==> src/rtl/load_data_aligner_pkg.sv <==
// Shared constants for the load aligner: datapath widths, load func3 codes, legality helpers.
// No logic of its own; imported by the aligner and its extend sub-block.
package load_data_aligner_pkg;

    localparam int DATA_WIDTH  = 32;
    localparam int FUNC3_WIDTH = 3;

    localparam logic [FUNC3_WIDTH-1:0] F3_LB  = 3'b000;
    localparam logic [FUNC3_WIDTH-1:0] F3_LH  = 3'b001;
    localparam logic [FUNC3_WIDTH-1:0] F3_LW  = 3'b010;
    localparam logic [FUNC3_WIDTH-1:0] F3_LBU = 3'b100;
    localparam logic [FUNC3_WIDTH-1:0] F3_LHU = 3'b101;

    function automatic logic f3_is_load(input logic [FUNC3_WIDTH-1:0] f3);
        return (f3 == F3_LB) || (f3 == F3_LH) || (f3 == F3_LW) ||
               (f3 == F3_LBU) || (f3 == F3_LHU);
    endfunction

    // Halfwords must sit on even addresses, words on multiples of four.
    function automatic logic f3_misaligned(input logic [FUNC3_WIDTH-1:0] f3,
                                           input logic [1:0]             off);
        return (((f3 == F3_LH) || (f3 == F3_LHU)) && off[0]) ||
               ((f3 == F3_LW) && (off != 2'b00));
    endfunction

endpackage

==> src/rtl/load_data_extend.sv <==
// Selects the addressed byte/halfword/word from a BRAM word and sign/zero-extends it.
// Purely combinational (0 cycles); no flow control.
// Unknown func3 codes produce zero.
module load_data_extend
    import load_data_aligner_pkg::*;
(
    input  logic [DATA_WIDTH-1:0]  word,
    input  logic [1:0]             offset,
    input  logic [FUNC3_WIDTH-1:0] func3,
    output logic [DATA_WIDTH-1:0]  data
);

    logic [7:0]  byte_sel;
    logic [15:0] half_sel;

    always_comb begin
        byte_sel = word[7:0];
        case (offset)
            2'b00: byte_sel = word[7:0];
            2'b01: byte_sel = word[15:8];
            2'b10: byte_sel = word[23:16];
            2'b11: byte_sel = word[31:24];
            default: byte_sel = word[7:0];
        endcase
        half_sel = offset[1] ? word[31:16] : word[15:0];

        data = '0;
        case (func3)
            F3_LB:   data = {{24{byte_sel[7]}}, byte_sel};
            F3_LBU:  data = {24'h0, byte_sel};
            F3_LH:   data = {{16{half_sel[15]}}, half_sel};
            F3_LHU:  data = {16'h0, half_sel};
            F3_LW:   data = word;
            default: data = '0;
        endcase
    end

endmodule

==> src/rtl/load_data_aligner.sv <==
// Load aligner: one word-aligned BRAM read per load, result extended for write-back.
// Latency: ld_done BRAM_LATENCY+2 cycles after acceptance; illegal/trapped loads 1 cycle.
// Backpressure: ld_busy stalls the core until ld_done; optional trap via LOAD_MISALIGN_TRAP_EN.
module load_data_aligner
    import load_data_aligner_pkg::*;
#(
    parameter int BRAM_LATENCY = 1
) (
    input  logic                   clk,
    input  logic                   rst,
    input  logic                   ld_req,
    input  logic [DATA_WIDTH-1:0]  ld_addr,
    input  logic [FUNC3_WIDTH-1:0] func3,
    output logic                   mem_rd_enb,
    output logic [DATA_WIDTH-1:0]  mem_addr,
    input  logic [DATA_WIDTH-1:0]  mem_rd_data,
    output logic                   ld_busy,
    output logic                   ld_done,
    output logic [DATA_WIDTH-1:0]  ld_data,
    output logic                   ld_misaligned
);

    localparam int CNT_W = 2;

    typedef enum logic [1:0] {
        ST_IDLE = 2'd0,
        ST_REQ  = 2'd1,
        ST_WAIT = 2'd2,
        ST_DONE = 2'd3
    } state_t;

    state_t                 state, state_nxt;
    logic [CNT_W-1:0]       cnt, cnt_nxt;
    logic [1:0]             off_q;
    logic [FUNC3_WIDTH-1:0] f3_q;
    logic                   accept, capture, trap, bypass;
    logic [DATA_WIDTH-1:0]  ext_data;

`ifdef LOAD_MISALIGN_TRAP_EN
    logic mis_q;

    assign trap = f3_misaligned(func3, ld_addr[1:0]);

    always_ff @(posedge clk) begin
        if (rst) begin
            mis_q <= 1'b0;
        end else begin
            mis_q <= accept && trap;
        end
    end

    assign ld_misaligned = mis_q;
`else
    assign trap          = 1'b0;
    assign ld_misaligned = 1'b0;
`endif

    // Requests that never touch memory go straight to DONE.
    assign bypass = !f3_is_load(func3) || trap;

    always_comb begin
        state_nxt = state;
        cnt_nxt   = cnt;
        accept    = 1'b0;
        capture   = 1'b0;
        case (state)
            ST_IDLE: begin
                if (ld_req) begin
                    accept    = 1'b1;
                    state_nxt = bypass ? ST_DONE : ST_REQ;
                end
            end
            ST_REQ: begin
                cnt_nxt   = CNT_W'(BRAM_LATENCY - 1);
                state_nxt = ST_WAIT;
            end
            ST_WAIT: begin
                if (cnt == '0) begin
                    capture   = 1'b1;
                    state_nxt = ST_DONE;
                end else begin
                    cnt_nxt = cnt - 1'b1;
                end
            end
            ST_DONE: state_nxt = ST_IDLE;
            default: state_nxt = ST_IDLE;
        endcase
    end

    always_ff @(posedge clk) begin
        if (rst) begin
            state      <= ST_IDLE;
            cnt        <= '0;
            mem_rd_enb <= 1'b0;
            mem_addr   <= '0;
            ld_done    <= 1'b0;
            ld_data    <= '0;
            off_q      <= '0;
            f3_q       <= '0;
        end else begin
            state      <= state_nxt;
            cnt        <= cnt_nxt;
            mem_rd_enb <= accept && !bypass;
            ld_done    <= (accept && bypass) || capture;
            if (accept) begin
                mem_addr <= {ld_addr[DATA_WIDTH-1:2], 2'b00};
                off_q    <= ld_addr[1:0];
                f3_q     <= func3;
                if (bypass) begin
                    ld_data <= '0;
                end
            end
            if (capture) begin
                ld_data <= ext_data;
            end
        end
    end

    assign ld_busy = ((state == ST_IDLE) && ld_req) || (state == ST_REQ) || (state == ST_WAIT);

    load_data_extend u_extend (
        .word   (mem_rd_data),
        .offset (off_q),
        .func3  (f3_q),
        .data   (ext_data)
    );

endmodule

==> config.mk <==
export PLATFORM = asap7
export DESIGN_NAME = load_data_aligner
export DESIGN_NICKNAME = d
export VERILOG_FILES = /design/src/rtl/load_data_aligner_pkg.sv /design/src/rtl/load_data_extend.sv /design/src/rtl/load_data_aligner.sv
export SDC_FILE = /design/constraint.sdc
export NUM_CORES = 1
export LEC_CHECK = 0
export BUFFER_PORTS_ARGS = -buffer_cell BUFx2_ASAP7_75t_R
export CAP_MARGIN = 5
export CORE_MARGIN = 0.75
export CORE_UTILIZATION = 51
export CORNER = BC
export CTS_CLUSTER_DIAMETER = 5
export DETAILED_ROUTE_END_ITERATION = 12
export MAX_ROUTING_LAYER = M5
export PLACE_DENSITY = 0.82
export SLEW_MARGIN = 30
export SYNTH_ARGS = -nofsm -noshare
export SYNTH_HDL_FRONTEND = slang
export SYNTH_SLANG_ARGS = --single-unit
==> constraint.sdc <==
# times in ps, capacitances in fF
create_clock -name clk -period 220 [get_ports clk]
set_input_delay 44 -clock clk [delete_from_list [all_inputs] [get_ports clk]]
set_output_delay 44 -clock clk [all_outputs]
set_load 10 [all_outputs]
==> metrics.csv, run 1 <==
stage;metric;value;unit
critical_path;cp.required;176;ps
sta;min_period;211;ps
clock_tree;cts_sinks;73;
worst_hold_path;holdCritPathClass;in2reg;
place;hpwl;825;um
global_routing;grt_max_degree;39;
sta;worst_slack;8.87;ps
power_and_ir_drop;p_leak;0.0390;uW
drt;finalWirelength;1080;um
logic_synthesis;synth_seq_area_share;43.4;%
critical_path;crit_path_max_fanout;5;
drt;drt-initial-drc-count;147;
place;dpl.cell_count;574;
sta;worstMarginPinSlew;87.4;ps
job;cap_violations;0;
drt;wl_m2;385;um
critical_path;cp-start-kind;flip-flop;
critical_path;reg2reg_depth;7;
clock_tree;clk_path_buf_depth;2;
clock_tree;htreeDepth;3;
critical_path;cp-end-kind;primary output;
logic_synthesis;synth_top_cell_by_area;DFFHQNx1;
clock_tree;root_buffer;BUFx2;
layout;area_growth;25.6;%
floorplanning;io_pins;138;
critical_path;crit_family;flip-flops;
place;place_congestion;0.604;
critical_path;crit_type;reg2out;
layout;stdcell_count;594;
global_routing;track_usage;13.6;%
floorplanning;core;95.0;um^2
power_and_ir_drop;ir_drop;0.00653;V
logic_synthesis;syn_area_per_cell;0.127;um^2
power_and_ir_drop;power_density;24200;nW/um^2
clock_tree;clkLatencyLatePin;48;ps
drt;wl_per_cell;1.82;um
logic_synthesis;synth_ff_type;DFFHQNx1;
global_routing;grt_pass1_vias;3841;
logic_synthesis;netlist_area;49.1;um^2
place;io_buffers;134;
global_routing;gr-total-overflow;0;
critical_path;path_buf_inv;1;
floorplanning;fp.dieH;11.3;um
logic_synthesis;async_reset_ff_share;0;%
floorplanning;start_util;51.7;%
logic_synthesis;synth_cells;385;
clock_tree;cts.clk_slew.worst_paths;28;ps
clock_tree;cts_made_buffers;9;
drt;viasPerCell;6.55;
drt;first_pass_iters;4;
sta;finalClockSkew;4.12;ps
critical_path;path_cells;NAND2x2 > OA21x2 > BUFx2;
place;place_ws;23.2;ps
drt;antenna_left;0;
layout;diodes;0;
drt;via_count;3893;
sta;drv_slew;0;
critical_path;critPathArrivalTime;167;ps
clock_tree;cts_tree;built;
worst_hold_path;min-delay-start;rst;
logic_synthesis;ys_ff_latch;73;
logic_synthesis;synth_top_area_share;43.4;%
logic_synthesis;yosys_warnings;1;
floorplanning;fp-row-count;36;
logic_synthesis;synth_area_leaders;DFFHQNx1 43%, OA211x2 8.6%, OR2x2 7.0%;
worst_hold_path;holdPathStages;2;
global_routing;grt_pass1_wl;1690;um
critical_path;reg2reg_setup_slack;11;ps
worst_hold_path;hold_end;cnt[0];
sta;fin_crit_sh;96.0;%
floorplanning;die-width;11.3;um
critical_path;critical_path.slowest_cell;DFFHQNx2;
layout;drive_above_1_share;52.9;%
critical_path;worstReg2RegEnd;ld_data[31];
sta;tns;0;ps
sta;fmax;4740;MHz
sta;setup_viol;0;
critical_path;r2r-start;state[0];
layout;nets;587;
logic_synthesis;yosysUniqueCellTypes;30;
sta;rsz0062_at_grt;false;
sta;hold_viol;0;
drt;m4_length;172;um
critical_path;cp_slowest_stage_delay;56;ps
floorplanning;die-area;128;um^2
sta;max_slew_margin;72.7;%
drt;wl_m3;482;um
drt;drc;0;
run_status;status;completed;
[synthesized netlist by cell type (all sizes together) (2+ instances only)]
cell type and n:
INV 77, DFFHQN 73, OR2 39, OA211 36, AO21 30, BUF 28
AND2 20, AO221 16, AOI21 11, AOI22 9, AND3 8, OR3 8
AO22 7, AO32 7, NAND2 3, AOI211 2, NOR2 2, OA21 2
OR4 2, OR5 2
[sequential cells by signal, indices dropped and copies added (netlist names)]
name,flops
f3_q,3
ld_done,1
mem_addr,30
mem_rd_enb,1
cnt,2
off_q,2
ld_data,32
state,2
[metrics by stage]
step / instance area (um^2) / hold WS [ps] / utilization [%] / total power [uW]
floorplan: 49.2 / 34.0 / - / 1060
detailed placement: 59.5 / 35.2 / 62.7 / 1160
finish: 61.6 / 9.51 / 64.9 / 1490
global route: 61.6 / 6.07 / 64.9 / 1530
global placement: 59.5 / 35.1 / 62.7 / 1150
CTS: 61.2 / 8.13 / 64.4 / 1480
[cell usage in the layout (no fill, tap or decap), types with 2 or more instances in the layout]
cell type  netlist  routed
DFFHQNx2         0       2
OR4x1            2       2
OR2x2           39      39
OR5x1            2       2
OA21x2           2       2
AO221x2         10      10
BUFx3            2      13
AO32x1           7       7
AO21x1          29      29
OA211x2         36      36
AND3x1           7       7
INVx1           77      77
AOI21x1         11      11
OR3x1            8       8
NAND2x1          3       2
AOI22x1          9       9
TIELOx1          1       3
AND2x2          19      19
INVx5            0       2
BUFx2           23     144
AO22x1           7       7
AO221x1          6       6
DFFHQNx1        73      71
AOI211x1         2       2
[timing repair]
item	in CTS	in global routing
hold buffers	0	0
endpoints found under the setup margin	1	1
gates resized for setup	1	2
setup buffers	0	4
[layer usage]
| layer | track usage [%] | up-vias | share of wire (%) |
|---|---|---|---|
| M7 | - | - | 0 |
| M6 | - | 0 | 0 |
| M5 | 3.90 | 0 | 3.7 |
| M4 | 4.66 | 64 | 16 |
| M3 | 19.7 | 328 | 45 |
| M2 | 23.1 | 1939 | 36 |
| M1 | - | 1562 | - |
[report_power, final]
part           switching, uW  internal, uW
Sequential              19.9           578
Clock                    197           147
Combinational            333           214
[area by class of cell]
type	instances	area [um^2]
fill	524	33.4
multi-input combinational	206	22.1
sequential	73	21.3
timing repair buffer	147	10.9
inverter	77	3.37
tap	72	2.10
clock buffer	12	1.28
clock inverter	4	0.394
tie	3	0.131
[worst reg2reg max path, stage by stage, from the launching register on]
cell	delay, ps
DFFHQNx2	56
BUFx3	20
BUFx3	13
AND4x1	13
AO21x1	21
NOR2x1	9
BUFx3	28
AO221x2	43
[how the worst max path moves through the flow]
stage | endpoint | from | slack [ps] | depth (start not counted)
6_report | ld_busy | state[0] | 9 | 3
5_1_grt | ld_busy | state[0] | 2 | 3
4_1_cts | ld_busy | state[0] | 0.8 | 3
3_5_place_dp | ld_data[10] | off_q[1] | 23 | 6
3_3_place_gp | ld_data[12] | off_q[1] | 27 | 6
2_1_floorplan | ld_data[16] | f3_q[0] | 36 | 7
[cell families after synthesis]
family | count (synthesis) | share of synthesized area, %
buf+inv | 105 | 11.5
compound gates | 121 | 29.2
other cells | 1 | 0.0891
flops | 73 | 43.4
simple gates | 85 | 15.8
Note: power is estimated with default switching activity, not from simulation.
==> run 2: changes to the inputs <==
==> constraint.sdc (replaced) <==
# times in ps, capacitances in fF
create_clock -name clk -period 220 [get_ports clk]
set_input_delay 44 -clock clk [delete_from_list [all_inputs] [get_ports clk]]
set_output_delay 44 -clock clk [all_outputs]
set_load 2 [all_outputs]
==> metrics.csv, run 2 (synthesis results as in run 1) <==
stage;metric;value;unit
floorplanning;fp.dieH;11.3;um
critical_path;crit_type;reg2out;
floorplanning;fp-row-count;36;
clock_tree;cts_sinks;73;
drt;viasPerCell;6.66;
clock_tree;cts_made_buffers;9;
place;io_buffers;134;
clock_tree;clkLatencyLatePin;48;ps
sta;drv_slew;0;
run_status;status;completed;
sta;hold-worst-slack;9.74;ps
global_routing;grt_max_degree;39;
sta;fmax;4780;MHz
drt;antenna_left;0;
critical_path;critPathArrivalTime;165;ps
drt;drt-initial-drc-count;131;
global_routing;grt_pass1_vias;3841;
sta;min_period;209;ps
critical_path;cp.required;176;ps
critical_path;reg2reg_depth;6;
clock_tree;ctsResizeCount;0;
layout;fill_cells;527;
critical_path;cp-start-kind;flip-flop;
clock_tree;clk_path_buf_depth;2;
layout;reg.largest.list;ld_data x32, mem_addr x30, f3_q x3;
global_routing;use_m3;19.7;%
sta;tns;0;ps
global_routing;track_usage;13.6;%
sta;hold_viol;0;
place;place_congestion;0.604;
power_and_ir_drop;ir_drop;0.00627;V
clock_tree;cts_tree;built;
global_routing;grtUsagem2;23.0;%
critical_path;crit_path_max_fanout;7;
floorplanning;core;95.0;um^2
sta;rsz0062_at_grt;false;
sta;max_slew_margin;72.4;%
layout;nets;583;
floorplanning;start_util;51.7;%
sta;setup_viol;0;
clock_tree;htreeDepth;3;
sta;worstMarginPinSlew;88.2;ps
clock_tree;cts.clk_slew.worst_paths;28;ps
layout;final_common_cell;BUFx2;
drt;wl_per_cell;1.82;um
drt;via_count;3932;
worst_hold_path;holdPathStages;2;
sta;fin_crit_sh;95.1;%
global_routing;grt_pass1_wl;1690;um
floorplanning;die-width;11.3;um
worst_hold_path;holdCritPathClass;in2reg;
power_and_ir_drop;p_leak;0.0385;uW
job;cap_violations;0;
layout;drive_above_1_share;51.9;%
drt;first_pass_iters;5;
floorplanning;die-area;128;um^2
global_routing;grt-busiest-layer;M2;
floorplanning;io_pins;138;
power_and_ir_drop;power_density;21900;nW/um^2
place;hpwl;825;um
layout;final_cell_mix;144 x BUFx2, 77 x INVx1, 73 x DFFHQNx1;
drt;finalWirelength;1070;um
global_routing;gr-total-overflow;0;
sta;worst_slack;10.9;ps
clock_tree;root_buffer;BUFx2;
layout;largest_register;ld_data;
clock_tree;cts_setup_buffers;0;
clock_tree;hold_buffers;0;
critical_path;cp-end-kind;primary output;
sta;finalClockSkew;4.02;ps
layout;largest_register_ffs;32;
drt;drc;0;
place;place_ws;23.2;ps
layout;area_growth;24.7;%
layout;diodes;0;
global_routing;grtUsagem4;4.66;%
[run 2: cell types whose count changed in the layout (fill, tap and decap cells not counted)]
cell / before / now
NAND2x2: 1 / 0
DFFHQNx2: 2 / 0
BUFx3: 13 / 9
NAND2x1: 2 / 3
DFFHQNx1: 71 / 73
[run 2: per-layer routing]
layer	vias up	part of all wire, %	routed length, um
M1	1554	-	-
M2	1969	36	385
M3	343	44	474
M4	66	16	170
M5	0	3.8	41
M6	0	0	0
M7	-	0	0
[run 2: layout make-up]
| class | instances | area [um^2] | share of cell area (%) |
|---|---|---|---|
| clock inverters | 4 | 0.394 | 0.643 |
| tie cells | 3 | 0.131 | 0.214 |
| flip-flops and latches | 73 | 21.3 | 34.8 |
| multi-input cells | 206 | 22.1 | 36.1 |
| well taps | 72 | 2.10 | 3.43 |
| repair buffers | 143 | 10.6 | 17.2 |
| clock buffers | 12 | 1.28 | 2.10 |
| inverters | 77 | 3.37 | 5.50 |
[run 2: through the flow]
step	power, uW	cells	cell area [um^2]	util, %
6_report	1340	590	61.2	64.4
5_1_grt	1380	590	61.2	64.4
4_1_cts	1340	590	61.2	64.4
3_5_place_dp	1020	574	59.5	62.7
3_3_place_gp	1010	574	59.5	62.7
2_1_floorplan	919	387	49.2	-
[run 2: worst max-delay path, stage by stage (launching register included)]
cell and delay [ps]:
DFFHQNx1 55, NAND2x1 26, OA21x2 20, BUFx2 15
[run 2: final timing paths]
path / end / slack, ps / from
hold reg to reg: ld_data[7] / 36 / ld_data[7]
setup reg to reg: ld_data[10] / 22 / off_q[1]
setup / recovery: ld_busy / 11 / state[0]
hold / removal: cnt[0] / 10 / rst
[run 2: power by group]
group	leakage (uW)	total, uW	internal, uW	switching [uW]
clock network	0.00129	343	147	196
logic	0.0253	401	208	194
registers	0.0119	598	578	19.8
total	0.0385	1340	932	409
==> run 3: changes to the inputs <==
==> constraint.sdc (replaced) <==
# times in ps, capacitances in fF
create_clock -name clk -period 230 [get_ports clk]
set_input_delay 46 -clock clk [delete_from_list [all_inputs] [get_ports clk]]
set_output_delay 46 -clock clk [all_outputs]
set_load 2 [all_outputs]
==> metrics.csv, run 3 (synthesis results as in run 1) <==
stage;metric;value;unit
run_status;status;completed;
power_and_ir_drop;power_density;23400;nW/um^2
critical_path;cp.required;184;ps
layout;final_cell_mix;143 x BUFx2, 77 x INVx1, 73 x DFFHQNx1;
layout;nets;581;
sta;min_period;211;ps
place;hpwl;816;um
floorplanning;die-area;128;um^2
layout;largest_register;ld_data;
sta;worstMarginPinSlew;89.9;ps
drt;antenna_left;0;
global_routing;grt_pass1_wl;1680;um
drt;drt-initial-drc-count;117;
global_routing;track_usage;13.4;%
place;io_buffers;134;
power_and_ir_drop;p_leak;0.0396;uW
critical_path;crit_path_max_fanout;7;
clock_tree;cts.clk_slew.worst_paths;29;ps
floorplanning;start_util;51.7;%
sta;fin_crit_sh;91.6;%
sta;hold_viol;0;
clock_tree;cts_sinks;73;
sta;drv_slew;0;
sta;rsz0062_at_grt;false;
clock_tree;htreeDepth;3;
job;cap_violations;0;
clock_tree;hold_buffers;0;
layout;largest_register_ffs;32;
drt;wl_per_cell;1.80;um
drt;finalWirelength;1060;um
sta;fmax;4750;MHz
clock_tree;cts_made_buffers;9;
clock_tree;cts_setup_buffers;0;
power_and_ir_drop;ir_drop;0.00657;V
clock_tree;ctsResizeCount;0;
layout;diodes;0;
layout;fin_util;65.4;%
sta;setup_viol;0;
drt;viasPerCell;6.63;
critical_path;crit_type;reg2out;
drt;first_pass_iters;4;
layout;area_growth;26.6;%
clock_tree;root_buffer;BUFx2;
drt;drc;0;
floorplanning;die-width;11.3;um
global_routing;grt_max_degree;39;
floorplanning;core;95.0;um^2
sta;max_slew_margin;71.9;%
worst_hold_path;holdPathStages;2;
layout;multi_input_area;22.1;um^2
sta;tns;0;ps
sta;finalClockSkew;3.48;ps
critical_path;cp-end-kind;primary output;
floorplanning;fp.dieH;11.3;um
clock_tree;cts_tree;built;
critical_path;cp-start-kind;flip-flop;
layout;drive_above_1_share;51.7;%
clock_tree;clk_path_buf_depth;2;
layout;fill_cells;500;
layout;final_common_cell;BUFx2;
place;place_congestion;0.603;
floorplanning;io_pins;138;
critical_path;reg2reg_depth;6;
clock_tree;clkLatencyLatePin;47;ps
floorplanning;fp-row-count;36;
worst_hold_path;holdCritPathClass;in2reg;
layout;seq_area;21.3;um^2
drt;via_count;3899;
critical_path;critPathArrivalTime;165;ps
layout;reg.largest.list;ld_data x32, mem_addr x30, f3_q x3;
global_routing;gr-total-overflow;0;
global_routing;grt_pass1_vias;3772;
run 3: path summary, 6_finish.rpt:
kind / from / endpoint / slack, ps
worst max-delay path: state[0] / ld_busy / 19
worst min-delay path: rst / cnt[0] / 12
worst max register to register: off_q[1] / ld_data[14] / 32
worst min register to register: ld_data[7] / ld_data[7] / 36
run 3: report_power, final:
part / switching, uW / total [uW] / internal [uW]
Sequential: 19.7 / 572 / 553
Combinational: 184 / 381 / 197
Clock: 184 / 502 / 318
run 3: cell type report:
type                    count  share of cell area, %
clock buffers              15                   4.29
clock inverters             1                  0.188
inverters                  77                   5.42
multi-input cells         206                   35.5
flip-flops and latches     73                   34.3
well taps                  72                   3.38
tie cells                   3                  0.211
repair buffers            141                   16.7
run 3: routing by layer:
layer | part of all wire (%) | global-route usage (%) | wire length, um
M2 | 36 | 22.5 | 386
M3 | 45 | 19.7 | 473
M4 | 14 | 4.69 | 152
M5 | 4.3 | 3.74 | 46
M6 | 0 | - | 0
M7 | 0 | - | 0
run 3: metrics by stage:
| stage | setup slack, ps | total power, uW | hold WS [ps] | instances | cell area (um^2) |
|---|---|---|---|---|---|
| CTS | 18.3 | 1460 | 11.1 | 588 | 62.1 |
| floorplan | 46.0 | 879 | 34.0 | 387 | 49.2 |
| finish | 19.3 | 1460 | 11.9 | 588 | 62.1 |
| global placement | 36.0 | 967 | 35.2 | 572 | 59.4 |
| detailed placement | 33.5 | 971 | 35.4 | 572 | 59.4 |
| global route | 10.7 | 1490 | 8.66 | 588 | 62.1 |
run 3: worst max-delay path: stages (launching register included):
cell and delay [ps]:
DFFHQNx1 55, NAND2x1 26, OA21x2 20, BUFx2 14
